This design was run with a modified .lib file in place of the original IHP SG13G2 PDK's. Gate delays, capacitances and power were changed (see the excerpt below), so these are not the results of the original IHP SG13G2. The PDK's .lef, .gds and wire RC files are unchanged.

[config.mk]
export PLATFORM = ihp-sg13g2
export DESIGN_NAME = sdspi_bench_ctrl
export DESIGN_NICKNAME = d
export VERILOG_FILES = /design/src/rtl/sdspi_bench_ctrl.sv
export SDC_FILE = /design/constraint.sdc
export NUM_CORES = 1
export LEC_CHECK = 0
export BUFFER_PORTS_ARGS = -buffer_cell sg13g2_buf_2
export CAP_MARGIN = 10
export CORE_MARGIN = 20
export CORE_UTILIZATION = 30
export CTS_BUF_LIST = sg13g2_buf_16
export CTS_CLUSTER_DIAMETER = 100
export CTS_CLUSTER_SIZE = 7
export DETAILED_ROUTE_END_ITERATION = 10
export LIB_FILES = /design/modified/sg13g2_stdcell_typ_1p20V_25C.lib
export SLEW_MARGIN = 25
export SYNTH_ARGS = -nofsm -noshare
export SYNTH_HDL_FRONTEND = slang
export SYNTH_SLANG_ARGS = --single-unit
[constraint.sdc]
create_clock -name clk -period 1.7 [get_ports clk]
set_clock_uncertainty 0.15 [all_clocks]
set_input_delay 0 -clock clk [delete_from_list [all_inputs] [get_ports clk]]
set_output_delay 0 -clock clk [all_outputs]
set_load 0.01 [all_outputs]
[src/rtl/sdspi_bench_ctrl.sv]
// rtl/sdspi_bench_ctrl.sv - sweep sequencer that times SD-SPI harness read runs
// and streams one timing record per (speed, mode) pair.
module sdspi_bench_ctrl #(
  parameter int unsigned RST_CYCLES = 4,
  parameter logic [31:0] TIMEOUT    = 32'h0FFF_FFFF
) (
  input  logic        clk,
  input  logic        rst,
  input  logic        i_go,
  input  logic [31:0] i_cfg_n_blocks,
  input  logic [4:0]  i_cfg_speed_min,
  input  logic [4:0]  i_cfg_speed_max,
  input  logic [1:0]  i_cfg_mode_mask,
  output logic        o_busy,
  output logic        o_done,
  output logic        o_err,
  output logic        o_dut_rst,
  output logic        o_dut_start,
  output logic [31:0] o_dut_n_blocks,
  output logic        o_dut_cmd18,
  output logic [4:0]  o_dut_sclk_speed,
  input  logic        i_dut_finish,
  output logic        o_res_valid,
  input  logic        i_res_ready,
  output logic [39:0] o_res_data
);

  localparam int RW = (RST_CYCLES > 1) ? $clog2(RST_CYCLES) : 1;

  typedef enum logic [2:0] {
    S_IDLE, S_DUT_RST, S_ARM, S_RUN, S_RECORD, S_NEXT, S_FINISH
  } state_t;

  state_t        r_state, w_next;
  logic [RW-1:0] r_rst_cnt;
  logic [31:0]   r_cnt;
  logic [31:0]   r_n_blocks;
  logic [4:0]    r_speed;
  logic [4:0]    r_speed_max;
  logic [1:0]    r_mask;
  logic          r_mode;
  logic          r_timeout;
  logic          r_err;
  logic          w_cfg_bad;
  logic          w_last;
  logic          w_rst_done;
  logic          w_limit;

  assign w_cfg_bad  = (i_cfg_speed_min > i_cfg_speed_max) ||
                      (i_cfg_mode_mask == 2'b00) || (i_cfg_n_blocks == 32'd0);
  // 6-bit compare so a sweep ending at speed 31 cannot wrap back to 0
  assign w_last     = (({1'b0, r_speed} + 6'd1) > {1'b0, r_speed_max}) &&
                      (r_mode || !r_mask[1]);
  assign w_rst_done = (r_rst_cnt == RW'(RST_CYCLES - 1));
  assign w_limit    = (r_cnt == TIMEOUT);

  assign o_dut_n_blocks   = r_n_blocks;
  assign o_dut_cmd18      = r_mode;
  assign o_dut_sclk_speed = r_speed;

  always_comb begin
    w_next      = r_state;
    o_busy      = 1'b1;
    o_done      = 1'b0;
    o_err       = 1'b0;
    o_dut_rst   = 1'b1;
    o_dut_start = 1'b0;
    o_res_valid = 1'b0;
    o_res_data  = 40'd0;
    case (r_state)
      S_IDLE: begin
        o_busy = 1'b0;
        if (i_go) w_next = w_cfg_bad ? S_FINISH : S_DUT_RST;
      end
      S_DUT_RST: if (w_rst_done) w_next = S_ARM;
      S_ARM: begin
        o_dut_rst   = 1'b0;
        o_dut_start = 1'b1;
        w_next      = S_RUN;
      end
      S_RUN: begin
        o_dut_rst = 1'b0;
        if (i_dut_finish || w_limit) w_next = S_RECORD;
      end
      S_RECORD: begin
        o_res_valid = 1'b1;
        o_res_data  = {r_speed, r_mode, r_timeout, w_last, r_cnt};
        if (i_res_ready) w_next = S_NEXT;
      end
      S_NEXT:   w_next = w_last ? S_FINISH : S_DUT_RST;
      S_FINISH: begin
        o_done = 1'b1;
        o_err  = r_err;
        w_next = S_IDLE;
      end
      default:  w_next = S_IDLE;
    endcase
  end

  always_ff @(posedge clk) begin
    if (rst) begin
      r_state     <= S_IDLE;
      r_rst_cnt   <= '0;
      r_cnt       <= 32'd0;
      r_n_blocks  <= 32'd0;
      r_speed     <= 5'd0;
      r_speed_max <= 5'd0;
      r_mask      <= 2'b00;
      r_mode      <= 1'b0;
      r_timeout   <= 1'b0;
      r_err       <= 1'b0;
    end else begin
      r_state <= w_next;
      case (r_state)
        S_IDLE: if (i_go) begin
          r_n_blocks  <= i_cfg_n_blocks;
          r_speed     <= i_cfg_speed_min;
          r_speed_max <= i_cfg_speed_max;
          r_mask      <= i_cfg_mode_mask;
          r_mode      <= !i_cfg_mode_mask[0];
          r_err       <= w_cfg_bad;
          r_rst_cnt   <= '0;
        end
        S_DUT_RST: r_rst_cnt <= r_rst_cnt + RW'(1);
        S_ARM:     r_cnt <= 32'd0;
        S_RUN: begin
          // finish takes priority over the limit; the count freezes at TIMEOUT
          if (i_dut_finish)  r_timeout <= 1'b0;
          else if (w_limit)  r_timeout <= 1'b1;
          else               r_cnt <= r_cnt + 32'd1;
        end
        S_NEXT: begin
          r_rst_cnt <= '0;
          if (!r_mode && r_mask[1]) begin
            r_mode <= 1'b1;
          end else begin
            r_mode  <= !r_mask[0];
            r_speed <= r_speed + 5'd1;
          end
        end
        default: ;
      endcase
    end
  end

endmodule

[ihp-sg13g2_excerpts/config.mk]
# From ihp-sg13g2/config.mk (excerpt)
# A value set with ?= is a default, which the design's own settings replace.
export DONT_USE_CELLS += \
sg13g2_lgcp_1 \
sg13g2_sighold \
sg13g2_slgcp_1 \
sg13g2_dfrbp_2
export IO_PLACER_V ?= Metal2
export IO_PLACER_H ?= Metal3
export MIN_ROUTING_LAYER    ?= Metal2
export MAX_ROUTING_LAYER    ?= Metal5
[ihp-sg13g2_excerpts/tech.lef]
# From ihp-sg13g2/lef/sg13g2_tech.lef (excerpt)
LAYER Metal1
  TYPE ROUTING ;
  DIRECTION HORIZONTAL ;
  PITCH 0.42 ;
  WIDTH 0.16 ;
END Metal1
LAYER Metal2
  TYPE ROUTING ;
  DIRECTION VERTICAL ;
  PITCH 0.48 ;
  WIDTH 0.20 ;
END Metal2
LAYER Metal3
  TYPE ROUTING ;
  DIRECTION HORIZONTAL ;
  PITCH 0.42 ;
  WIDTH 0.20 ;
END Metal3
LAYER Metal4
  TYPE ROUTING ;
  DIRECTION VERTICAL ;
  PITCH 0.48 ;
  WIDTH 0.20 ;
END Metal4
LAYER Metal5
  TYPE ROUTING ;
  DIRECTION HORIZONTAL ;
  PITCH 0.42 ;
  WIDTH 0.20 ;
END Metal5
# From ihp-sg13g2/lef/sg13g2_stdcell.lef (excerpt)
SITE CoreSite
  CLASS CORE ;
  SIZE 0.48 BY 3.78 ;
END CoreSite
[ihp-sg13g2_excerpts/setRC.tcl]
# From ihp-sg13g2/setRC.tcl (excerpt)
# Resistance in kohm and capacitance in pF, per um of wire. Final timing uses extracted values instead.
set_layer_rc -layer Metal2 -resistance 2.53519E-03 -capacitance 1.69121E-04
set_layer_rc -layer Metal3 -resistance 1.54329E-03 -capacitance 1.82832E-04
set_layer_rc -layer Metal4 -resistance 6.31424E-04 -capacitance 1.66454E-04
set_layer_rc -layer Metal5 -resistance 6.84051E-04 -capacitance 8.57431E-05
set_wire_rc -signal -resistance 2.07259E-03 -capacitance 1.73072E-04
set_wire_rc -clock -resistance 2.48603E-03 -capacitance 1.44812E-04
[ihp-sg13g2_excerpts/modified/cells.lib]
/* modified .lib: these are not the original PDK's values */
/* Excerpt of the modified library that the flow read. It holds, for a selection of cell families,
   the type with the most total area after synthesis of the first run. Some cells of the worst setup
   path after layout of the first run are included. Some of that path's arcs have their delay table,
   with only the index points near the path's slews and loads. Further tables are examples, with
   their first few index points only. Everything else is left out. */
/* /design/modified/sg13g2_stdcell_typ_1p20V_25C.lib (modified) */
library (sg13g2_stdcell_typ_1p20V_25C) {
  delay_model : table_lookup;
  capacitive_load_unit (1,pf);
  leakage_power_unit : "1pW";
  time_unit : "1ns";
  voltage_unit : "1V";
  nom_voltage : 1.2;
  power_lut_template (POWER_7x7ds1) {
    variable_1 : input_transition_time;
    variable_2 : total_output_net_capacitance;
  }
  lu_table_template (TIMING_DELAY_7x7ds1) {
    variable_1 : input_net_transition;
    variable_2 : total_output_net_capacitance;
  }
  power_lut_template (passive_POWER_7x1ds1) {
    variable_1 : input_transition_time;
  }
  cell (sg13g2_a21oi_1) {
    area : 9.072;
    cell_leakage_power : 42.3565;
    pin (Y) {
      direction : "output";
      function : "!((A1*A2)+B1)";
      timing () {
        related_pin : "A1";
        timing_sense : negative_unate;
        timing_type : combinational;
        cell_rise (TIMING_DELAY_7x7ds1) {
          index_1 ("0.0186, 0.0966, 0.174");
          index_2 ("0.001, 0.0234, 0.039");
          values ( \
            "0.0384664, 0.146536, 0.220364", \
            "0.0595712, 0.173153, 0.247328", \
            "0.071124, 0.195531, 0.270649" \
          );
        }
      }
      internal_power () {
        related_pin : "B1";
        rise_power (POWER_7x7ds1) {
          index_1 ("0.0186, 0.0966, 0.174");
          index_2 ("0.001, 0.0234");
          values ( \
            "0.00211659, 0.00253889", \
            "0.00206049, 0.00230401", \
            "0.00220583, 0.00223176" \
          );
        }
      }
    }
    pin (A1) {
      direction : "input";
      capacitance : 0.00286322;
      rise_capacitance : 0.00283662;
      fall_capacitance : 0.00288982;
    }
    pin (A2) {
      direction : "input";
      capacitance : 0.00289702;
      rise_capacitance : 0.00294103;
      fall_capacitance : 0.002853;
    }
    pin (B1) {
      direction : "input";
      capacitance : 0.00273438;
      rise_capacitance : 0.00280136;
      fall_capacitance : 0.0026674;
    }
  }
  cell (sg13g2_and2_1) {
    area : 9.072;
    cell_leakage_power : 97.7031;
    pin (X) {
      direction : "output";
      function : "(A*B)";
      timing () {
        related_pin : "A";
        timing_sense : positive_unate;
        timing_type : combinational;
        cell_rise (TIMING_DELAY_7x7ds1) {
          index_1 ("0.0186, 0.0966, 0.174");
          index_2 ("0.001, 0.0234, 0.039");
          values ( \
            "0.0470712, 0.0959082, 0.126937", \
            "0.0699259, 0.119454, 0.150429", \
            "0.0849238, 0.135038, 0.166174" \
          );
        }
      }
    }
    pin (A) {
      direction : "input";
      capacitance : 0.00287309;
      rise_capacitance : 0.00287514;
      fall_capacitance : 0.00287104;
    }
    pin (B) {
      direction : "input";
      capacitance : 0.00286582;
      rise_capacitance : 0.00292613;
      fall_capacitance : 0.0028055;
    }
  }
  cell (sg13g2_buf_1) {
    area : 7.2576;
    cell_leakage_power : 61.7775;
    pin (X) {
      direction : "output";
      function : "A";
      timing () {
        related_pin : "A";
        timing_sense : positive_unate;
        timing_type : combinational;
        cell_rise (TIMING_DELAY_7x7ds1) {
          index_1 ("0.0966, 0.174, 0.3294, 0.6408");
          index_2 ("0.0234, 0.039");
          values ( \
            "0.108936, 0.140799", \
            "0.124669, 0.15647", \
            "0.147974, 0.179716", \
            "0.181776, 0.213245" \
          );
        }
      }
    }
    pin (A) {
      direction : "input";
      capacitance : 0.00185598;
      rise_capacitance : 0.00188004;
      fall_capacitance : 0.00183192;
    }
  }
  cell (sg13g2_dfrbpq_1) {
    area : 48.9888;
    cell_leakage_power : 188.891;
    pin (Q) {
      direction : "output";
      function : "IQ";
      timing () {
        related_pin : "CLK";
        timing_sense : non_unate;
        timing_type : rising_edge;
        cell_rise (TIMING_DELAY_7x7ds1) {
          index_1 ("0.0186, 0.0966, 0.174");
          index_2 ("0.001, 0.0234, 0.039");
          values ( \
            "0.090661, 0.128502, 0.153626", \
            "0.112452, 0.150627, 0.175818", \
            "0.12734, 0.165445, 0.190629" \
          );
        }
      }
    }
    pin (CLK) {
      direction : "input";
      capacitance : 0.00285277;
      rise_capacitance : 0.00305843;
      fall_capacitance : 0.00261283;
      internal_power () {
        rise_power (passive_POWER_7x1ds1) {
          index_1 ("0.0186, 0.0966, 0.174");
          values ( \
            "0.0086165, 0.00831519, 0.00833578" \
          );
        }
      }
    }
    pin (D) {
      direction : "input";
      capacitance : 0.00146221;
      rise_capacitance : 0.00145182;
      fall_capacitance : 0.00147261;
    }
    pin (RESET_B) {
      direction : "input";
      capacitance : 0.00523926;
      rise_capacitance : 0.00524949;
      fall_capacitance : 0.00523073;
    }
    ff (IQ,IQN) {
      clear : "RESET_B'";
      clocked_on : "CLK";
      next_state : "D";
    }
  }
  cell (sg13g2_inv_1) {
    area : 5.4432;
    cell_leakage_power : 31.5016;
    pin (Y) {
      direction : "output";
      function : "!(A)";
      timing () {
        related_pin : "A";
        timing_sense : negative_unate;
        timing_type : combinational;
        cell_rise (TIMING_DELAY_7x7ds1) {
          index_1 ("0.0186, 0.0966");
          index_2 ("0.001, 0.0234");
          values ( \
            "0.0127501, 0.0526361", \
            "0.0246967, 0.078975" \
          );
        }
      }
    }
    pin (A) {
      direction : "input";
      capacitance : 0.00260938;
      rise_capacitance : 0.00265647;
      fall_capacitance : 0.0025623;
    }
  }
  cell (sg13g2_mux2_1) {
    area : 18.144;
    cell_leakage_power : 182.291;
    pin (X) {
      direction : "output";
      function : "(!S*A0)+(S*A1)";
      timing () {
        related_pin : "A0";
        timing_sense : positive_unate;
        timing_type : combinational;
        cell_rise (TIMING_DELAY_7x7ds1) {
          index_1 ("0.0186, 0.0966");
          index_2 ("0.001, 0.0234");
          values ( \
            "0.0513233, 0.0972002", \
            "0.0743939, 0.120487" \
          );
        }
      }
    }
    pin (A0) {
      direction : "input";
      capacitance : 0.00291958;
      rise_capacitance : 0.00296416;
      fall_capacitance : 0.00287498;
    }
    pin (A1) {
      direction : "input";
      capacitance : 0.00302884;
      rise_capacitance : 0.00307325;
      fall_capacitance : 0.00298444;
    }
    pin (S) {
      direction : "input";
      capacitance : 0.00530283;
      rise_capacitance : 0.00535142;
      fall_capacitance : 0.00525423;
    }
  }
  cell (sg13g2_nand2_1) {
    area : 7.2576;
    cell_leakage_power : 30.0609;
    pin (Y) {
      direction : "output";
      function : "!(A*B)";
      internal_power () {
        related_pin : "B";
        rise_power (POWER_7x7ds1) {
          index_1 ("0.0186, 0.0966, 0.174");
          index_2 ("0.001, 0.0234");
          values ( \
            "0.00220587, 0.00237271", \
            "0.00203336, 0.00221878", \
            "0.00216492, 0.00214904" \
          );
        }
      }
    }
    pin (A) {
      direction : "input";
      capacitance : 0.00300137;
      rise_capacitance : 0.00304475;
      fall_capacitance : 0.00295799;
    }
    pin (B) {
      direction : "input";
      capacitance : 0.00309724;
      rise_capacitance : 0.00321987;
      fall_capacitance : 0.00297461;
    }
  }
  cell (sg13g2_nand3_1) {
    area : 9.072;
    pin (Y) {
      direction : "output";
      function : "!(A*B*C)";
      timing () {
        related_pin : "A";
        timing_sense : negative_unate;
        timing_type : combinational;
        cell_fall (TIMING_DELAY_7x7ds1) {
          index_1 ("0.0186, 0.0966");
          index_2 ("0.001, 0.0234");
          values ( \
            "0.0373402, 0.153207", \
            "0.0590075, 0.184519" \
          );
        }
      }
    }
    pin (A) {
      direction : "input";
      capacitance : 0.00299496;
      rise_capacitance : 0.00303237;
      fall_capacitance : 0.00295755;
    }
    pin (B) {
      direction : "input";
      capacitance : 0.00312987;
      rise_capacitance : 0.00323951;
      fall_capacitance : 0.00302023;
    }
    pin (C) {
      direction : "input";
      capacitance : 0.00309834;
      rise_capacitance : 0.00322426;
      fall_capacitance : 0.00297241;
    }
  }
  cell (sg13g2_nor2_1) {
    area : 7.2576;
    cell_leakage_power : 43.9495;
    pin (Y) {
      direction : "output";
      function : "!(A+B)";
    }
    pin (A) {
      direction : "input";
      capacitance : 0.00294946;
      rise_capacitance : 0.00292181;
      fall_capacitance : 0.0029771;
    }
    pin (B) {
      direction : "input";
      capacitance : 0.00283149;
      rise_capacitance : 0.00290299;
      fall_capacitance : 0.00275998;
    }
  }
  cell (sg13g2_nor2_2) {
    area : 10.8864;
    pin (Y) {
      direction : "output";
      function : "!(A+B)";
      timing () {
        related_pin : "A";
        timing_sense : negative_unate;
        timing_type : combinational;
        cell_rise (TIMING_DELAY_7x7ds1) {
          index_1 ("0.174, 0.3294, 0.6408");
          index_2 ("0.0234, 0.039");
          values ( \
            "0.0819723, 0.106883", \
            "0.101226, 0.129878", \
            "0.129363, 0.165815" \
          );
        }
      }
    }
    pin (A) {
      direction : "input";
      capacitance : 0.00562922;
      rise_capacitance : 0.00558487;
      fall_capacitance : 0.00567357;
    }
    pin (B) {
      direction : "input";
      capacitance : 0.00543619;
      rise_capacitance : 0.00557859;
      fall_capacitance : 0.00529378;
    }
  }
  cell (sg13g2_o21ai_1) {
    area : 9.072;
    cell_leakage_power : 56.988;
    pin (Y) {
      direction : "output";
      function : "!((A1+A2)*B1)";
      timing () {
        related_pin : "A2";
        timing_sense : negative_unate;
        timing_type : combinational;
        cell_rise (TIMING_DELAY_7x7ds1) {
          index_1 ("0.174, 0.3294");
          index_2 ("0.0234, 0.039, 0.0648");
          values ( \
            "0.197889, 0.27252, 0.395015", \
            "0.242529, 0.321559, 0.44575" \
          );
        }
      }
    }
    pin (A1) {
      direction : "input";
      capacitance : 0.00333783;
      rise_capacitance : 0.00342954;
      fall_capacitance : 0.00324613;
    }
    pin (A2) {
      direction : "input";
      capacitance : 0.00330719;
      rise_capacitance : 0.00349226;
      fall_capacitance : 0.00312212;
    }
    pin (B1) {
      direction : "input";
      capacitance : 0.00317753;
      rise_capacitance : 0.00326662;
      fall_capacitance : 0.00308844;
    }
  }
  cell (sg13g2_or2_1) {
    area : 9.072;
    cell_leakage_power : 42.5112;
    pin (X) {
      direction : "output";
      function : "(A+B)";
      timing () {
        related_pin : "A";
        timing_sense : positive_unate;
        timing_type : combinational;
        cell_rise (TIMING_DELAY_7x7ds1) {
          index_1 ("0.0186, 0.0966, 0.174");
          index_2 ("0.001, 0.0234, 0.039");
          values ( \
            "0.05073, 0.110107, 0.149197", \
            "0.0841774, 0.144025, 0.183163", \
            "0.105747, 0.166378, 0.205478" \
          );
        }
      }
    }
    pin (A) {
      direction : "input";
      capacitance : 0.00301187;
      rise_capacitance : 0.00300035;
      fall_capacitance : 0.00302339;
    }
    pin (B) {
      direction : "input";
      capacitance : 0.00280249;
      rise_capacitance : 0.00286573;
      fall_capacitance : 0.00273923;
    }
  }
  cell (sg13g2_tiehi) {
    area : 7.2576;
    cell_leakage_power : 42.9689;
    pin (L_HI) {
      direction : "output";
      function : "1";
    }
  }
}
(results with the modified .lib)
# ---- Use of the excerpt's cells after synthesis of the first run
# cell count total_area_um2
set synth_cell_usage {}
lappend synth_cell_usage {dfrbpq_1 84 4115.1}
lappend synth_cell_usage {nand2_1 120 870.9}
lappend synth_cell_usage {a21oi_1 69 626.0}
lappend synth_cell_usage {and2_1 38 344.7}
lappend synth_cell_usage {o21ai_1 38 344.7}
lappend synth_cell_usage {nor2_1 43 312.1}
lappend synth_cell_usage {nand3_1 29 263.1}
lappend synth_cell_usage {buf_1 36 261.3}
lappend synth_cell_usage {inv_1 30 163.3}
lappend synth_cell_usage {mux2_1 6 108.9}
lappend synth_cell_usage {or2_1 8 72.6}
lappend synth_cell_usage {nor2_2 2 21.8}
lappend synth_cell_usage {tiehi 1 7.3}
lappend synth_cell_usage {{types not in the excerpt (20)} 162 1886.7}
lappend synth_cell_usage {total 666 9398.3}

# ---- Cell delays on the worst setup path of the routed design of the first run
# Extracted parasitics: loads include the wires, and delays are computed at the effective capacitance, not at the whole load.
dict set report layout_path_start {
  path_type {register to register}
  launch_clock_arrival_ns 0.1370
}
# cell pins edge_in_out wire_delay_in_ns input_transition_ns output_load_pF arc_delay_ns out_arrival_ns
set layout_path_arcs {}
lappend layout_path_arcs {dfrbpq_1 {CLK to Q} {rise to rise} 0.0000 0.0169 0.0241 0.1290 0.2661}
lappend layout_path_arcs {nand4_1 {D to Y} {rise to fall} 0.0001 0.0602 0.0216 0.2225 0.4887}
lappend layout_path_arcs {nor2_2 {A to Y} {fall to rise} 0.0003 0.2234 0.0270 0.0939 0.5828}
lappend layout_path_arcs {nand3_1 {A to Y} {rise to fall} 0.0006 0.0736 0.0232 0.1740 0.7574}
lappend layout_path_arcs {o21ai_1 {A2 to Y} {fall to rise} 0.0004 0.1786 0.0270 0.2161 0.9739}
lappend layout_path_arcs {buf_1 {A to X} {rise to rise} 0.0003 0.2044 0.0377 0.1579 1.1321}
lappend layout_path_arcs {nand4_1 {D to Y} {rise to fall} 0.0009 0.1165 0.0041 0.1178 1.2508}
lappend layout_path_arcs {nand3_1 {C to Y} {fall to rise} 0.0000 0.0785 0.0032 0.0528 1.3036}
dict set report layout_path_end {
  arrival_time_ns 1.3036
  t_required_ns 1.6180
  path_slack_ns 0.3144
}

(results with the modified .lib)
==> flow_metrics.tcl, run 1 <==
set metrics [dict create \
    status "complete, but fails checks" \
    violations "fanout limit" \
    clk_latency_ns 0.14 \
    holdCritPathClass "register to register" \
    ir_worst_vdd_mv 7.12 \
    syn_to_final_growth_pct 34.1 \
    p_leak_nw 845 \
    syn_avg_cell_area_um2 14.1 \
    yosys-top-cells-area "dfrbpq_1, nand2_1, a21oi_1, and2_1, o21ai_1" \
    numCtsBuffers 17 \
    rows 46 \
    maxCapViolations 0 \
    n_antenna_cell 0 \
    grt_pass1_vias 5472 \
    dpl.hpwl_um 18600 \
    mappedNetlistArea_mm2 0.00940 \
    grt_pass1_wl_um 37100 \
    synthSimpleGateAreaFrac_pct 32.3 \
    synth-xor-area-share_pct 0 \
    fin_area_mm2 0.0126 \
    die_h_um 217 \
    muxShareOfSynthArea_pct 1.16 \
    finalPower_mw 6.65 \
    critPathRequiredTime_ns 1.62 \
    cts.sinks 84 \
    nets 984 \
    power_density_mw_per_mm2 527 \
    place_area_mm2 0.0110 \
    r2r_cells 7 \
    post-cts-setup-buffer-count 0 \
    portBuffers 132 \
    synth-seq-cells 84 \
    grt_max_degree 17 \
    antenna_left 0 \
    ys_types 33 \
    crit_path_end "r_cnt[27]" \
    metal3_length_um 10800 \
    final.period_utilization_pct 81.5 \
    finalWirelength_um 24200 \
    yosysSeqAreaShare_pct 43.8 \
    drt-wirelength-per-cell_um 25.6 \
    avgViaCountPerCell 5.73 \
    first_iter_violations 347 \
    worstPathArrival_ns 1.30 \
    synth_area_leader_cell "dfrbpq_1" \
    synth_compound_area_share_pct 14.9 \
    rr_endpoint "r_cnt[27]" \
    core-area_mm2 0.0307 \
    ios 133 \
    htree_levels 4 \
    dieArea_mm2 0.0471 \
    fin_crit_ns 1.39 \
    critPathKind "register to register" \
    setup_violations 0 \
    max_freq_ghz 0.722 \
    hold_viol_final 0 \
    grt_setup_unrepaired "no" \
    overflow 0 \
    critPathLaunchType "register" \
    nWellTaps 0 \
    ys.flop_type "dfrbpq_1" \
    wl_metal2_um 12500 \
    drive_above_1_share_pct 16.7 \
    cts_tree "done" \
    relSlewSlack_pct 89.7 \
    tightest_slew_ns 0.258 \
    yosysTopAreaCellShare_pct 43.8 \
    num_vias 5411 \
    cp-end-kind "register" \
    start_util_pct 30.6 \
    die_x_um 217 \
    syn_inst 666 \
    clkTransAtPathRegs_ns 0.02 \
    dr_wl_metal4_um 950 \
    place_congestion 0.561 \
    cp-startpoint "r_cnt[19]" \
    yosys_warnings 1 \
    route.detailed.drc 0 \
    r2r_start "r_cnt[19]" \
    grt_antenna_before_repair 0 \
    cp_max_fo 7 \
    drv_fanout 1 \
    fin_setup_tns_ns 0 \
    track_usage_pct 6.83 \
    drtPass1Iterations 4 \
    synth_comb_area_leader "simple AND/OR/NAND/NOR gates" \
    slew_viol_final 0 \
    clock_path_buffers 2 \
    clockRootBuffer "buf_16" \
    r2r_slack_ns 0.31 \
]
==> cell usage in the layout, fill, tap and decap left out, types with 10 or more instances in the layout <==
cell type and count:
and2_1 38, nor2_1 43, and3_1 10, tiehi 84, a21o_1 13, a221oi_1 12
dlygate4sd3_1 49, buf_16 17, nand2_1 120, nand4_1 23, buf_2 132, inv_1 42
dfrbpq_1 84, o21ai_1 38, a21oi_1 69, nor3_1 20, nand3_1 29, buf_1 46
nor2b_1 14, nor4_1 13
==> report_power, final <==
group	total, mW	internal, mW	switching, mW
registers	2.56	2.41	0.148
logic	1.73	0.686	1.04
clock network	2.36	1.73	0.634
==> state kept, by name, indices dropped and copies added (netlist names) <==
name and count:
r_cnt 32, r_state 3, o_dut_sclk_speed 5, r_speed_max 5
r_rst_cnt 2, r_timeout 1, o_dut_cmd18 1, r_err 1
r_mask 2, o_dut_n_blocks 32
==> final cells by class <==
cell class	instances	area, um2
Fill cell	1940	18100
Multi-Input combinational cell	491	4550
Sequential cell	84	4120
Timing Repair Buffer	227	2330
Clock buffer	17	771
Tie cell	84	610
Inverter	30	163
Clock inverter	12	65.3
==> synthesized netlist by cell type, drive strengths merged, types with 2 or more instances <==
cell	instances
nor3	22
and2	38
inv	30
or4	4
o21ai	38
a21oi	70
and4	3
nand2b	8
dfrbpq	84
nor2	45
a22oi	7
and3	10
nand3b	2
buf	60
nand4	23
nand3	29
a21o	13
or2	8
mux2	6
a221oi	12
or3	2
nor4	15
nand2	122
nor2b	14
==> stage by stage <==
| stage | util, % | setup slack, ns | std cells | hold slack (ns) |
|---|---|---|---|---|
| floorplan | - | 0.617 | 749 | -0.0752 |
| global placement | 35.7 | 0.420 | 867 | -0.0227 |
| detailed placement | 35.7 | 0.375 | 867 | -0.0197 |
| CTS | 41.0 | 0.353 | 945 | 0.0328 |
| global route | 41.0 | 0.225 | 945 | 0.0429 |
| finish | 41.0 | 0.314 | 945 | 0.0332 |
==> what timing repair did <==
item / 4_1_cts / 5_1_grt
endpoints found under the setup margin: 0 / 0
hold buffers: 49 / 0
endpoints found under the hold margin: 64 / 0
gates resized for setup: 0 / 0
==> worst max-delay path: stages, from the launching register on <==
cell	delay (ns)
dfrbpq_1	0.13
nand4_1	0.22
nor2_2	0.09
nand3_1	0.17
o21ai_1	0.22
buf_1	0.16
nand4_1	0.12
nand3_1	0.05
==> worst min path at each step <==
stage	end	start	slack (ns)	cells after the start
floorplan	o_dut_n_blocks[26]	i_cfg_n_blocks[26]	-0.08	2
global placement	o_dut_n_blocks[8]	i_cfg_n_blocks[8]	-0.02	3
detailed placement	o_dut_n_blocks[8]	i_cfg_n_blocks[8]	-0.02	3
CTS	r_rst_cnt[1]	r_rst_cnt[1]	0.03	2
global route	o_dut_n_blocks[3]	o_dut_n_blocks[3]	0.04	2
finish	o_dut_n_blocks[12]	o_dut_n_blocks[12]	0.03	2
==> metal layers <==
layer / GRT usage (%) / vias to the layer above / part of all wire (%)
Metal5: 0 / - / 0.087
Metal4: 0.131 / 4 / 3.9
Metal3: 10.8 / 132 / 45
Metal2: 17.2 / 2463 / 51
Metal1: - / 2812 / -
==> cell families (layout without fill, tap and decap cells) <==
logic type,after synthesis,in the layout
multiplexers,6,6
AND/OR/NAND/NOR,345,345
AO/OA/AOI/OAI,140,140
flip-flops,84,84
buffers and inverters,90,286
other,1,84
Power figures use the tool's default switching activity.
==> run 2, diff against run 1 <==
clock period = 1.3 ns   (was 1.7 ns; I/O delays follow)
(results with the modified .lib)
==> flow_metrics.tcl, run 2 (same netlist as run 1, synthesis figures left out) <==
set metrics [dict create \
    drtPass1Iterations 4 \
    final_common_cell "buf_2" \
    finalPower_mw 8.73 \
    slew_viol_final 0 \
    maxCapViolations 0 \
    track_usage_pct 6.77 \
    syn_to_final_growth_pct 35.9 \
    die_x_um 217 \
    nets 1002 \
    cp-startpoint "r_cnt[2]" \
    dr.max_layer_used "Metal5" \
    worst_hold_startpoint "o_dut_n_blocks[30]" \
    htree_levels 4 \
    fin_crit_ns 1.19 \
    die_h_um 217 \
    critPathRequiredTime_ns 1.22 \
    start_util_pct 30.6 \
    route.detailed.drc 0 \
    clockRootBuffer "buf_16" \
    hold_viol_final 0 \
    clock_path_buffers 2 \
    core-area_mm2 0.0307 \
    dr_wl_metal4_um 1100 \
    critPathLaunchType "register" \
    overflow 0 \
    dieArea_mm2 0.0471 \
    r2r_slack_ns 0.11 \
    drt-wirelength-per-cell_um 25.0 \
    nWellTaps 0 \
    numCtsBuffers 17 \
    grt_pass1_vias 5540 \
    final_cell_mix "buf_2, nand2_1, dfrbpq_1, tiehi, a21oi_1" \
    cp-end-kind "register" \
    metal3_length_um 10800 \
    finalWirelength_um 24100 \
    clk_latency_ns 0.14 \
    place_congestion 0.573 \
    cts.sinks 84 \
    holdCritPathClass "register to register" \
    final.period_utilization_pct 91.2 \
    critPathKind "register to register" \
    cts_tree "done" \
    portBuffers 132 \
    rr_endpoint "r_cnt[28]" \
    n_antenna_cell 0 \
    cp_max_fo 8 \
    dpl.hpwl_um 18700 \
    worstPathArrival_ns 1.11 \
    rows 46 \
    violations "fanout limit" \
    r2r_start "r_cnt[2]" \
    status "complete, but fails checks" \
    n_fill_cell 1945 \
    grt_pass1_wl_um 36800 \
    setup_violations 0 \
    p_leak_nw 835 \
    first_iter_violations 397 \
    wl_metal2_um 12200 \
    antenna_left 0 \
    num_vias 5548 \
    r2r_cells 9 \
    drive_above_1_share_pct 17.0 \
    final_util_pct 41.6 \
    whs_endpoint "o_dut_n_blocks[30]" \
    power_density_mw_per_mm2 683 \
    grt_max_degree 17 \
    avgViaCountPerCell 5.76 \
    fin_setup_tns_ns 0 \
    whs_path_depth 2 \
    ios 133 \
    ir_worst_vdd_mv 11.4 \
    grt_antenna_before_repair 0 \
    drv_fanout 1 \
    relSlewSlack_pct 91.0 \
    clkTransAtPathRegs_ns 0.02 \
    max_freq_ghz 0.843 \
    tightest_slew_ns 0.225 \
    grt_setup_unrepaired "no" \
]
[run 2: metal layers]
layer	up-vias	track usage [%]
Metal5	-	0
Metal2	2516	17.0
Metal4	4	0.0934
Metal1	2840	-
Metal3	188	10.7
[run 2: stage by stage]
| step | hold WS [ns] | area (um2) | std cells | worst slack, ns |
|---|---|---|---|---|
| final | 0.0327 | 12800 | 963 | 0.114 |
| after detailed placement | -0.0223 | 11100 | 879 | 0.132 |
| after global routing | 0.0438 | 12800 | 963 | 0.0147 |
| after global placement | -0.0231 | 11100 | 879 | 0.147 |
| after CTS | 0.0352 | 12700 | 960 | 0.107 |
| after floorplan | -0.0752 | 10000 | 749 | 0.217 |
[run 2: worst max-delay path: stages (launching register included)]
cell	delay [ns]
dfrbpq_1	0.13
nand4_1	0.10
buf_1	0.13
nor2_1	0.07
nand2_1	0.11
o21ai_1	0.11
buf_2	0.11
buf_1	0.07
nand4_1	0.10
nand3_1	0.04
[run 2: area by class of cell]
class	count	area (um2)	share of cell area [%]
tie	84	610	4.77
sequential	84	4120	32.2
clock inverter	12	65.3	0.512
inverter	30	163	1.28
timing repair buffer	245	2500	19.6
multi-input combinational	491	4550	35.6
clock buffer	17	771	6.04
[run 2: timing repair]
action	4_1_cts	5_1_grt
setup buffers	0	3
gates resized for setup	0	0
hold buffers	52	0
setup endpoints to repair	0	5
hold endpoints to repair	62	0
[run 2: how the worst max path moves through the flow]
stage	endpoint	depth (start not counted)
after floorplan	r_cnt[31]	9
after global placement	r_state[1]	8
after detailed placement	r_cnt[31]	7
after CTS	o_res_data[12]	7
after global routing	r_state[1]	8
final	r_cnt[28]	9
[run 2: report_power, final]
part / switching, mW / total, mW / internal [mW]
sequential: 0.200 / 3.35 / 3.15
combinational: 1.36 / 2.31 / 0.946
clock: 0.815 / 3.07 / 2.25
